--- config.mk ---
export PLATFORM = asap7
export DESIGN_NAME = am_sample_scheduler
export DESIGN_NICKNAME = d
export VERILOG_FILES = /design/src/rtl/am_sample_scheduler_pkg.sv /design/src/rtl/am_sample_scheduler_sample_fifo.sv /design/src/rtl/am_sample_scheduler.sv
export SDC_FILE = /design/constraint.sdc
export NUM_CORES = 1
export LEC_CHECK = 0
export ABC_AREA = 1
export BUFFER_PORTS_ARGS = -buffer_cell BUFx2_ASAP7_75t_R
export CORE_ASPECT_RATIO = 1.25
export CORE_UTILIZATION = 55
export CORNER = BC
export DETAILED_ROUTE_END_ITERATION = 10
export GPL_TIMING_DRIVEN = 0
export PLACE_DENSITY = 0.84
export SLEW_MARGIN = 0
export SYNTH_ARGS = -nofsm -noshare
export SYNTH_HDL_FRONTEND = slang
export SYNTH_SLANG_ARGS = --single-unit
--- constraint.sdc ---
# times in ps, capacitances in fF
create_clock -name clk -period 400 [get_ports clk]
set_input_delay 20 -clock clk [delete_from_list [all_inputs] [get_ports clk]]
set_output_delay 20 -clock clk [all_outputs]
set_load 5 [all_outputs]
--- src/rtl/am_sample_scheduler_pkg.sv ---
// Shared constants, state encoding and width helpers for the AM sample scheduler.
package am_sample_scheduler_pkg;

    localparam int unsigned AM_PWM_STEPS_DEF         = 100;
    localparam int unsigned AM_CLKS_IN_PWM_STEPS_DEF = 1;

    typedef enum logic [1:0] {
        ST_IDLE  = 2'd0,
        ST_PRIME = 2'd1,
        ST_RUN   = 2'd2
    } sched_state_e;

    function automatic int unsigned duty_w(input int unsigned steps);
        return $clog2(steps + 1);
    endfunction

    // Counter width that stays legal for a modulus of 1.
    function automatic int unsigned ctr_w(input int unsigned modulus);
        return (modulus > 1) ? $clog2(modulus) : 1;
    endfunction

endpackage

--- src/rtl/am_sample_scheduler_sample_fifo.sv ---
// First-word fall-through sample FIFO with synchronous flush.
module am_sample_scheduler_sample_fifo
    import am_sample_scheduler_pkg::*;
#(
    parameter int unsigned WIDTH = 8,
    parameter int unsigned DEPTH = 8,
    localparam int unsigned LEVEL_W = $clog2(DEPTH + 1)
) (
    input  logic               clk,
    input  logic               rst,
    input  logic               push,
    input  logic               pop,
    input  logic               flush,
    input  logic [WIDTH-1:0]   din,
    output logic [WIDTH-1:0]   dout,
    output logic [LEVEL_W-1:0] level,
    output logic               full,
    output logic               empty
);

    localparam int unsigned AW = ctr_w(DEPTH);

    logic [WIDTH-1:0]   mem_q [DEPTH];
    logic [AW-1:0]      wr_ptr_q, wr_ptr_d;
    logic [AW-1:0]      rd_ptr_q, rd_ptr_d;
    logic [LEVEL_W-1:0] level_q, level_d;
    logic               do_push, do_pop;

    assign full    = (level_q == LEVEL_W'(DEPTH));
    assign empty   = (level_q == '0);
    assign level   = level_q;
    assign dout    = mem_q[rd_ptr_q];
    assign do_push = push && !full;
    assign do_pop  = pop && !empty;

    // Pointer/level update; flush wins over any concurrent push or pop.
    always_comb begin
        wr_ptr_d = wr_ptr_q;
        rd_ptr_d = rd_ptr_q;
        level_d  = level_q;
        if (flush) begin
            wr_ptr_d = '0;
            rd_ptr_d = '0;
            level_d  = '0;
        end else begin
            if (do_push) wr_ptr_d = wr_ptr_q + AW'(1);
            if (do_pop)  rd_ptr_d = rd_ptr_q + AW'(1);
            case ({do_push, do_pop})
                2'b10:   level_d = level_q + LEVEL_W'(1);
                2'b01:   level_d = level_q - LEVEL_W'(1);
                default: level_d = level_q;
            endcase
        end
    end

    always_ff @(posedge clk) begin
        if (rst) begin
            wr_ptr_q <= '0;
            rd_ptr_q <= '0;
            level_q  <= '0;
        end else begin
            wr_ptr_q <= wr_ptr_d;
            rd_ptr_q <= rd_ptr_d;
            level_q  <= level_d;
        end
    end

    always_ff @(posedge clk) begin
        if (do_push) mem_q[wr_ptr_q] <= din;
    end

endmodule

--- src/rtl/am_sample_scheduler.sv ---
// Feeds buffered, scaled amplitude samples to the AM PWM modulator, changing
// the duty word only on PWM frame boundaries.
module am_sample_scheduler
    import am_sample_scheduler_pkg::*;
#(
    parameter int unsigned AM_PWM_STEPS         = AM_PWM_STEPS_DEF,
    parameter int unsigned AM_CLKS_IN_PWM_STEPS = AM_CLKS_IN_PWM_STEPS_DEF,
    parameter int unsigned SAMPLE_W             = 8,
    parameter int unsigned FIFO_DEPTH           = 8,
    parameter int unsigned PRIME_LEVEL          = 4,
    parameter int unsigned FRAMES_PER_SAMPLE    = 4,
    localparam int unsigned DUTY_W  = duty_w(AM_PWM_STEPS),
    localparam int unsigned LEVEL_W = $clog2(FIFO_DEPTH + 1)
) (
    input  logic                clk,
    input  logic                rst,
    input  logic                en,
    input  logic [SAMPLE_W-1:0] s_data,
    input  logic                s_valid,
    output logic                s_ready,
    output logic [DUTY_W-1:0]   duty,
    output logic                duty_valid,
    output logic                frame_start,
    output logic                underrun,
    input  logic                clr_underrun,
    output logic [LEVEL_W-1:0]  level
);

    localparam int unsigned FRAME_LEN = AM_PWM_STEPS * AM_CLKS_IN_PWM_STEPS;
    localparam int unsigned CNT_W     = ctr_w(FRAME_LEN);
    localparam int unsigned SPF_W     = ctr_w(FRAMES_PER_SAMPLE);
    localparam int unsigned PROD_W    = SAMPLE_W + DUTY_W;
    localparam logic [DUTY_W-1:0] IDLE_DUTY = DUTY_W'(AM_PWM_STEPS / 2);

    sched_state_e        state_q, state_d;
    logic [CNT_W-1:0]    cnt_q, cnt_d;
    logic [SPF_W-1:0]    spf_q, spf_d;
    logic [DUTY_W-1:0]   duty_q, duty_d;
    logic                dv_q, dv_d;
    logic                ur_q, ur_d;
    logic                ur_set;

    logic                boundary, due;
    logic [PROD_W-1:0]   prod;
    logic [DUTY_W-1:0]   scaled;

    logic                fifo_push, fifo_pop, fifo_flush;
    logic                fifo_full, fifo_empty;
    logic [SAMPLE_W-1:0] fifo_dout;
    logic [LEVEL_W-1:0]  fifo_level;

    am_sample_scheduler_sample_fifo #(
        .WIDTH (SAMPLE_W),
        .DEPTH (FIFO_DEPTH)
    ) u_fifo (
        .clk   (clk),
        .rst   (rst),
        .push  (fifo_push),
        .pop   (fifo_pop),
        .flush (fifo_flush),
        .din   (s_data),
        .dout  (fifo_dout),
        .level (fifo_level),
        .full  (fifo_full),
        .empty (fifo_empty)
    );

    // Disabling drains the buffer at once so a re-enable always re-primes fresh data.
    assign s_ready     = !rst && en && !fifo_full;
    assign fifo_push   = s_valid && s_ready;
    assign fifo_flush  = !en;
    assign frame_start = !rst && (cnt_q == '0);
    assign duty        = duty_q;
    assign duty_valid  = dv_q;
    assign underrun    = ur_q;
    assign level       = fifo_level;

    always_comb begin
        boundary = (cnt_q == CNT_W'(FRAME_LEN - 1));
        cnt_d    = boundary ? '0 : cnt_q + CNT_W'(1);
        due      = (spf_q == SPF_W'(FRAMES_PER_SAMPLE - 1));
        prod     = PROD_W'(fifo_dout) * PROD_W'(AM_PWM_STEPS);
        scaled   = DUTY_W'(prod >> SAMPLE_W);
    end

    always_comb begin
        state_d  = state_q;
        duty_d   = duty_q;
        dv_d     = 1'b0;
        fifo_pop = 1'b0;
        ur_set   = 1'b0;
        spf_d    = spf_q;
        if (boundary) begin
            spf_d = due ? '0 : spf_q + SPF_W'(1);
            case (state_q)
                ST_IDLE: begin
                    if (en) begin
                        state_d = ST_PRIME;
                        duty_d  = IDLE_DUTY;
                        dv_d    = 1'b1;
                    end
                end
                ST_PRIME: begin
                    if (!en) begin
                        state_d = ST_IDLE;
                        duty_d  = '0;
                        dv_d    = 1'b1;
                    end else if (fifo_level >= LEVEL_W'(PRIME_LEVEL)) begin
                        state_d  = ST_RUN;
                        fifo_pop = 1'b1;
                        duty_d   = scaled;
                        dv_d     = 1'b1;
                        spf_d    = '0;
                    end
                end
                ST_RUN: begin
                    if (!en) begin
                        state_d = ST_IDLE;
                        duty_d  = '0;
                        dv_d    = 1'b1;
                    end else if (due && !fifo_empty) begin
                        fifo_pop = 1'b1;
                        duty_d   = scaled;
                        dv_d     = 1'b1;
                    end else if (due) begin
                        // Starved: fall back to the bare carrier and re-prime.
                        ur_set  = 1'b1;
                        duty_d  = IDLE_DUTY;
                        dv_d    = 1'b1;
                        state_d = ST_PRIME;
                    end
                end
                default: begin
                    state_d = ST_IDLE;
                    duty_d  = '0;
                end
            endcase
        end
        ur_d = ur_set || (ur_q && !clr_underrun);
    end

    always_ff @(posedge clk) begin
        if (rst) begin
            state_q <= ST_IDLE;
            cnt_q   <= '0;
            spf_q   <= '0;
            duty_q  <= '0;
            dv_q    <= 1'b0;
            ur_q    <= 1'b0;
        end else begin
            state_q <= state_d;
            cnt_q   <= cnt_d;
            spf_q   <= spf_d;
            duty_q  <= duty_d;
            dv_q    <= dv_d;
            ur_q    <= ur_d;
        end
    end

endmodule

==> results.cfg, run 1 <==
[synth]
ys_types = 35
synth_warnings = 1
synth_cells = 712
yosysTopAreaCell = DFFHQNx1
async_flop_share_pct = 0
ys_seq_area_share_pct = 33.8
avgSynthCellArea_um2 = 0.118
netlist_area_um2 = 83.8
ys_ff_latch = 97
synthFlopType = DFFHQNx1
synth_nets = 726
synth_top_area_share_pct = 33.8
synth.area.top_cells = DFFHQNx1, NOR2x1, AO21x1, AOI21x1, NAND2x1

[clock_tree]
cts_resized = 0
cts_hold_buf = 14
clockBufferDepth = 2
clkSlewWorstSetupHoldPaths_ps = 24
htreeDepth = 3
clkSinkCount = 97
root_buffer = BUFx4
post-cts-setup-buffers = 0
cts_made_buffers = 9
insertion_delay_ps = 51
cts_tree = built

[flow_run]
maxCapViolCount = 0

[floorplan]
die_w_um = 13.0
rows = 50
pin_count = 28
start_util_pct = 56.6
die_area_um2 = 206
core_um2 = 148
die_h_um = 15.8

[critical_path]
r2r-end = duty[4]
cpPeakStageDelay_ps = 42
reg2reg_depth = 16
critPathLaunchType = register
cpMostUsedCell = AO21x1
end_kind = register
required_ps = 442
crit_fanout = 10
cp_data_arrival_time_ps = 378
rrSetupSlack_ps = 64
critPathKind = reg2reg
cp_cell_sequence = BUFx6f -> INVx6 -> BUFx6f -> AO21x1 -> AO21x1 -> AND2x2 -> OAI21x1 -> INVx2 -> XOR2x1 -> XOR2x2 -> INVx1 -> AO21x1 -> AOI21x1 -> XOR2x1 -> NAND2x1 -> AOI21x1
cp_slowest_cell = DFFHQNx1

[sta]
max_freq_ghz = 2.98
hold_violations = 0
rsz0062_at_grt = no
hold_ws_ps = 1.60
slew_headroom_pct = 82.5
drv_slew = 0
setup_viol = 0
worst_slew_pin_slew_ps = 55.9
fin_crit_sh_pct = 84.0
skew_ps = 3.94
period_minus_slack_ps = 336
fin_tns_setup_ps = 0

[routing]
route.detailed.drc = 0
drt_iter0_drc = 97
ant_nets = 0
routed_wl_um = 1470
vias = 5693
viasPerCell = 6.54
dr.pass1.iters = 4
wl_per_cell_um = 1.69

[power]
ir_drop_uv = 9460
power_density_mw_per_mm2 = 10500
p_leak_nw = 62.4

[grt]
grt_max_degree = 18
busiest_layer = M3
m4_usage_pct = 1.79
grt.m2_usage_pct = 18.6
grt_use_total_pct = 9.17
grt_pass1_wl_um = 2470
grt.overflow.total = 0
first_global_vias = 5470
grtUsagem3_pct = 21.2

[final_layout]
fin_util_pct = 62.9
final-instance-count-excl-fill = 870
antenna_cells = 0
synthToLayoutAreaGrowth_pct = 11.2
drive_above_1_share_pct = 20.8
fin_area_um2 = 93.2
layout.nets = 779
fillers = 740

[place]
gp_congestion = 0.563
dpl-instance-area_um2 = 88.6
io_buffers = 26
hpwl_um = 1160
dp.cells = 838

[hold_path]
min_from = s_data[4]
whs_path_depth = 3
min_path_type = in2reg
hold_end = u_fifo.mem_q[2][4]

[status]
status = complete, no violations
cells in the final DEF, fill, tap and decap left out, drive strengths merged:
cell type,instances
NOR2,126
OR3,1
OR2,1
AOI21,51
AOI221,1
AO32,3
BUF,87
DFFHQN,97
AO21,112
OAI21,38
AND2,23
FA,1
NAND3,5
AND3,26
AND4,1
XOR2,7
OA211,3
CKINVDC,1
AND5,4
INV,100
AO22,1
NAND2,61
AOI211,1
NOR3,1
OA21,18
state kept, by name (all words and copies together), names as in the netlist, 2 cells and up, named ones only:
name             flops
duty                 7
spf_q                2
u_fifo.mem_q        64
u_fifo.rd_ptr_q      3
u_fifo.level         4
state_q              2
cnt_q                7
u_fifo.wr_ptr_q      3
routing by layer:
metal	wire length, µm	vias up	share of wire, %
M5	32	0	2.2
M6	0	0	0
M3	827	204	56
M4	92	32	6.2
M1	-	2398	-
M7	0	-	0
M2	521	3059	35
cells by family after synthesis:
logic type | Yosys count | share of synthesized area, %
adders and majority gates | 1 | 0.244
xor gates and xnor gates | 7 | 1.37
AOI/OAI and AO/OA | 228 | 27.7
buffers and inverters | 130 | 9.34
and+or+nand+nor | 249 | 27.6
DFF | 97 | 33.8
metrics by stage:
step | setup slack [ps] | power [mW]
6_report | 63.9 | 0.980
5_1_grt | 50.2 | 1.00
4_1_cts | 64.6 | 0.982
3_5_place_dp | 63.8 | 0.644
3_3_place_gp | 69.1 | 0.639
2_1_floorplan | 90.5 | 0.620
where the power goes:
| part | internal [mW] | switching (mW) | leakage (nW) |
|---|---|---|---|
| combinational | 0.0932 | 0.144 | 45.7 |
| clock | 0.209 | 0.140 | 2.95 |
| sequential | 0.382 | 0.0113 | 13.7 |
| total | 0.684 | 0.296 | 62.4 |
synth_stat cells (2+ instances only):
cell / count
NAND2x1: 56
AO32x1: 3
AND2x2: 22
NOR2x2: 7
DFFHQNx1: 97
NOR2x1: 119
OA211x2: 3
AOI21x1: 51
INVx2: 6
XOR2x2: 5
AO21x1: 112
OA21x2: 18
AND5x1: 4
BUFx12f: 3
OAI21x1: 38
NAND3x1: 5
AND3x1: 26
BUFx3: 5
XOR2x1: 2
NAND2x2: 5
INVx1: 90
BUFx2: 18
BUFx6f: 5
critical path: cells and delay by family (launching register included):
kind	cells	cell delay, ps
AOI/OAI and AO/OA	6	99
xor gates and xnor gates	3	70
DFF	1	42
buffers and inverters	5	82
and+or+nand+nor	2	24
worst max path at each step:
stage / slack [ps] / to / cells after the start / start
after floorplan: 91 / duty[4] / 18 / register
after global placement: 69 / duty[4] / 16 / register
after detailed placement: 64 / duty[4] / 16 / register
after CTS: 65 / duty[4] / 16 / register
after global routing: 50 / duty[4] / 18 / register
final: 64 / duty[4] / 16 / register
layout make-up:
type                            count  area (µm²)  area share (%)
Multi-Input combinational cell    485        47.7            51.2
Sequential cell                    97        28.3            30.4
Tap cell                          100        2.92            3.13
Clock inverter                      2       0.467           0.501
Buffer                             31        3.27            3.51
Inverter                           99        4.56            4.90
Clock buffer                       14        2.90            3.11
Timing Repair Buffer               42        3.06            3.29
Note: power is estimated with default switching activity, not from simulation.
==> run 2: changes to the inputs <==
- clock period: 400 -> 310 ps (I/O delays scaled with it)
==> run 2 against run 1 <==
  * The flow now finishes with violations (setup timing)
  * Flip-flop and latch count did not move
  * Critical path type unchanged
  * Clock power rose by 29%
  * Count of clock-buffer cells in the layout is the same
==> results.cfg, run 2 (synthesized netlist as in run 1, its figures left out) <==
[final_layout]
layout_commonest_cell = NOR2x1
layout.nets = 817
fin_area_um2 = 97.3
final_cell_mix = NOR2x1, AO21x1, DFFHQNx1
fin_util_pct = 65.7
drive_above_1_share_pct = 24.9
largest_register_ff_count = 64
regMostFlops = u_fifo.mem_q
synthToLayoutAreaGrowth_pct = 16.1
multiInputGateArea_um2 = 47.8
final-instance-count-excl-fill = 908
antenna_cells = 0
regArea_um2 = 28.3
fillers = 715

[clock_tree]
clkSlewWorstSetupHoldPaths_ps = 23
clkSinkCount = 97
cts_made_buffers = 9
htreeDepth = 3
insertion_delay_ps = 52
root_buffer = BUFx4
clockBufferDepth = 2
cts_tree = built

[flow_run]
maxCapViolCount = 0

[routing]
wl_per_cell_um = 1.69
viasPerCell = 6.53
dr_wl_m3_um = 868
dr.pass1.iters = 4
wl_m4_um = 108
route.detailed.drc = 0
wl_m2_um = 531
vias = 5925
drt_iter0_drc = 96
ant_nets = 0
routed_wl_um = 1540

[critical_path]
cpMostUsedCell = AO21x1
critPathKind = reg2reg
cpPeakStageDelay_ps = 46
end_kind = register
crit_fanout = 6
cp_data_arrival_time_ps = 369
critPathLaunchType = register
cp_slowest_cell = DFFHQNx1
cp_cell_sequence = BUFx6f -> INVx8 -> BUFx4 -> AO21x1 -> AO21x1 -> AND2x2 -> OAI21x1 -> INVx2 -> XOR2x1 -> XOR2x2 -> INVx1 -> AO21x1 -> AOI21x1 -> XOR2x1 -> NAND2x1 -> AOI21x1
rrSetupSlack_ps = -17
r2r-end = duty[4]
required_ps = 352
reg2reg_depth = 16

[place]
dp.cells = 838
gp_congestion = 0.563
hpwl_um = 1160
dpl-instance-area_um2 = 88.6
io_buffers = 26

[power]
power.share.clock_pct = 34.7
internal-power_uw = 908
p_sw_share_pct = 30.1
pwr-share-seq_pct = 39.1
p_leak_nw = 67.7
p_comb_share_pct = 26.3
power.switching_uw = 392
ir_drop_uv = 12200
power_density_mw_per_mm2 = 13400

[grt]
grt_pass1_wl_um = 2540
first_global_vias = 5647
grt_use_total_pct = 9.45
grt_max_degree = 18
grt.overflow.total = 0

[floorplan]
core_um2 = 148
pin_count = 28
die_area_um2 = 206
rows = 50
die_h_um = 15.8
die_w_um = 13.0
start_util_pct = 56.6

[status]
status = finished with violations
violations = setup timing

[hold_path]
whs_path_depth = 4
hold_end = duty[3]
min_from = rst
min_path_type = in2reg

[sta]
drv_slew = 0
hold_violations = 0
fin_ws_ps = -16.6
worst_slew_pin_slew_ps = 55.3
rsz0062_at_grt = yes
slew_headroom_pct = 82.7
hold_ws_ps = 7.09
period_minus_slack_ps = 327
setup_viol = 5
skew_ps = 4.05
fin_crit_sh_pct = 105
max_freq_ghz = 3.06
## run 2: cell count changes in the layout (fill, tap and decap cells not counted), moves of 2 or more
| cell | previous run | this run |
|---|---|---|
| BUFx12f | 3 | 6 |
| BUFx2 | 60 | 68 |
| BUFx3 | 5 | 27 |
| BUFx6f | 5 | 8 |
| INVx4 | 1 | 3 |
## run 2: through the flow
step	setup TNS, ps	setup slack [ps]	power [mW]
2_1_floorplan	0	0.517	0.800
3_3_place_gp	-44.0	-20.9	0.824
3_5_place_dp	-68.2	-26.2	0.831
4_1_cts	-19.5	-9.28	1.30
5_1_grt	-121	-27.0	1.33
6_report	-41.4	-16.6	1.30
## run 2: power by group through the flow
stage | combinational [mW] | sequential (mW) | clock [mW]
2_1_floorplan | 0.273 | 0.526 | 0
3_3_place_gp | 0.297 | 0.527 | 0
3_5_place_dp | 0.303 | 0.528 | 0
4_1_cts | 0.336 | 0.508 | 0.452
5_1_grt | 0.356 | 0.509 | 0.464
6_report | 0.341 | 0.508 | 0.451
## run 2: worst max-delay path by stage
stage	startpoint	to	slack [ps]
CTS	register	duty[4]	-9
finish	register	duty[4]	-17
global placement	register	duty[4]	-21
global route	register	duty[4]	-27
floorplan	register	duty[4]	0.5
detailed placement	register	duty[4]	-26
## run 2: final cells by class
type	count	area share [%]
buffer	31	3.78
sequential	97	29.1
tap	100	3.00
inverter	99	4.78
multi-input combinational	485	49.1
clock inverter	2	0.480
timing repair inverter	1	0.0899
clock buffer	14	2.98
timing repair buffer	79	6.67
## run 2: what timing repair did
item | in CTS | in global routing
hold buffers | 23 | 0
gates cloned | 0 | 4
setup buffers | 19 | 9
pin swaps | 15 | 31
hold endpoints to repair | 75 | 0
gates resized for setup | 8 | 8
endpoints found under the setup margin | 5 | 7
## run 2: critical path: cells and delay by family, from the launching register on
kind	cells	cell delay [ps]
AOI/OAI and AO/OA	6	91
buffers and inverters	5	80
xor gates and xnor gates	3	70
DFF	1	46
and+or+nand+nor	2	24
## run 2: per-layer routing
metal | GRT usage [%] | share of wire, % | up-vias
M1 | - | - | 2474
M2 | 19.0 | 35 | 3172
M3 | 22.1 | 56 | 247
M4 | 1.81 | 7.0 | 32
M5 | 2.38 | 2.0 | 0
M6 | 0 | 0 | 0
M7 | 0 | 0 | -
==> run 3: changes to the inputs <==
- PLACE_DENSITY: 0.84 -> not set
- PLACE_DENSITY_LB_ADDON: not set -> 0.08
==> run 3 against run 2 <==
  * The run still ends with setup timing unresolved
  * First-iteration DRC count shrank 48%
  * Design area is 2.1% lower
  * Global-route usage grew 0.24 points
  * Wire length grew 0.91%
  * Via count fell by 1.9%
  * Register-to-register slack better by 7 ps
==> results.cfg, run 3 (synthesized netlist as in run 1, its figures left out) <==
[sta]
worst_slew_pin_slew_ps = 56.3
fin_tns_setup_ps = -26.1
skew_ps = 2.84
drv_slew = 0
max_freq_ghz = 3.13
fin_ws_ps = -9.73
fin_crit_sh_pct = 103
rsz0062_at_grt = yes
slew_headroom_pct = 82.4
setup_viol = 5
period_minus_slack_ps = 320
hold_violations = 0

[routing]
ant_nets = 0
viasPerCell = 6.46
routed_wl_um = 1550
vias = 5815
dr.pass1.iters = 4
drt_iter0_drc = 50
route.detailed.drc = 0
wl_per_cell_um = 1.72

[grt]
m4_usage_pct = 2.20
grt_pass1_wl_um = 2570
grt_use_total_pct = 9.69
busiest_layer = M3
grt.m2_usage_pct = 19.3
grt_max_degree = 15
grt.overflow.total = 0
grtUsagem3_pct = 22.6
first_global_vias = 5686

[critical_path]
critPathKind = reg2reg
critPathLaunchType = register
critPathBufInv = 4
critPathTopFamily = simple AND/OR/NAND/NOR gates
cp_cell_sequence = BUFx6f -> INVx8 -> BUFx12f -> NOR2x1 -> OAI21x1 -> AOI21x1 -> NOR2x2 -> NOR2x2 -> NAND2x1 -> NOR2x1 -> XOR2x1 -> XOR2x2 -> INVx2 -> AO21x1 -> AOI21x1 -> XOR2x1 -> NAND2x1 -> AOI21x1
reg2reg_depth = 18
crit_fanout = 10
r2r-end = duty[4]
cp_data_arrival_time_ps = 361
cp_slowest_cell = DFFHQNx1
end_kind = register
cpMostUsedCell = AOI21x1
required_ps = 351
rrSetupSlack_ps = -10
cpPeakStageDelay_ps = 41

[place]
dp.cells = 838
dp_slack_ps = -22.1
gp_congestion = 0.525
hpwl_um = 1190
io_buffers = 26

[floorplan]
die_w_um = 13.0
die_h_um = 15.8
die_area_um2 = 206
pin_count = 28
start_util_pct = 56.6
core_um2 = 148
rows = 50

[clock_tree]
clockBufferDepth = 2
root_buffer = BUFx4
clkSinkCount = 97
cts_made_buffers = 9
clkSlewWorstSetupHoldPaths_ps = 20
cts_tree = built
htreeDepth = 3
insertion_delay_ps = 49

[hold_path]
hold_end = duty_valid
min_from = en
min_path_type = in2reg
whs_path_depth = 3

[power]
ir_drop_uv = 7010
power_density_mw_per_mm2 = 12300
p_leak_nw = 65.5
finalPower_mw = 1.17

[flow_run]
maxCapViolCount = 0

[final_layout]
fin_util_pct = 64.4
regMostFlops = u_fifo.mem_q
final_cell_mix = NOR2x1, AO21x1, DFFHQNx1
layout_commonest_cell = NOR2x1
synthToLayoutAreaGrowth_pct = 13.6
layout.nets = 811
drive_above_1_share_pct = 24.1
largest_register_ff_count = 64
final-instance-count-excl-fill = 900
antenna_cells = 0

[status]
status = finished with violations
violations = setup timing
[run 3: worst max-delay path by stage]
stage | startpoint | endpoint | slack (ps) | cells past startpoint
2_1_floorplan | register | duty[4] | 0.5 | 18
3_3_place_gp | register | duty[4] | -20 | 16
3_5_place_dp | register | duty[4] | -22 | 16
4_1_cts | register | duty[4] | -7 | 20
5_1_grt | register | duty[4] | -21 | 20
6_report | register | duty[4] | -10 | 18
[run 3: power by group]
group	internal, mW	leakage, nW	total [mW]	switching [mW]
Sequential	0.494	13.7	0.509	0.0150
Combinational	0.144	50.0	0.338	0.194
Clock	0.171	1.77	0.327	0.155
[run 3: worst register-to-register path: stages (launching register included)]
cell and delay [ps]:
DFFHQNx1 41, BUFx6f 22, INVx8 14, BUFx12f 20, NOR2x1 9, OAI21x1 11
AOI21x1 11, NOR2x2 15, NOR2x2 14, NAND2x1 12, NOR2x1 14, XOR2x1 21
XOR2x2 29, INVx2 9, AO21x1 18, AOI21x1 15, XOR2x1 20, NAND2x1 9
AOI21x1 9
[run 3: layout make-up]
class                      count  area [µm²]
fill                         789        52.8
multi-input combinational    485        47.8
sequential                    97        28.3
timing repair buffer          74        6.08
inverter                      99        4.65
buffer                        31        3.44
tap                          100        2.92
clock buffer                  14        2.06
[run 3: layer usage]
layer  vias to the layer above  routed length, µm
M7                           -                  0
M6                           0                  0
M5                           0                 26
M4                          32                 97
M3                         184                875
M2                        3138                554
M1                        2461                  -
[run 3: what timing repair did]
action | CTS | global route
gates cloned | 1 | 1
hold buffers | 23 | 0
setup buffers | 18 | 5
pin swaps | 18 | 12
endpoints found under the hold margin | 70 | 0
setup endpoints to repair | 5 | 5
gates resized for setup | 12 | 2
[run 3: per-stage QoR]
step / hold WS, ps / area [µm²]
after floorplan: 19.1 / 83.8
after global placement: 38.3 / 88.6
after detailed placement: 38.6 / 88.6
after CTS: 1.43 / 94.6
after global routing: 0.300 / 95.2
final: 3.28 / 95.2
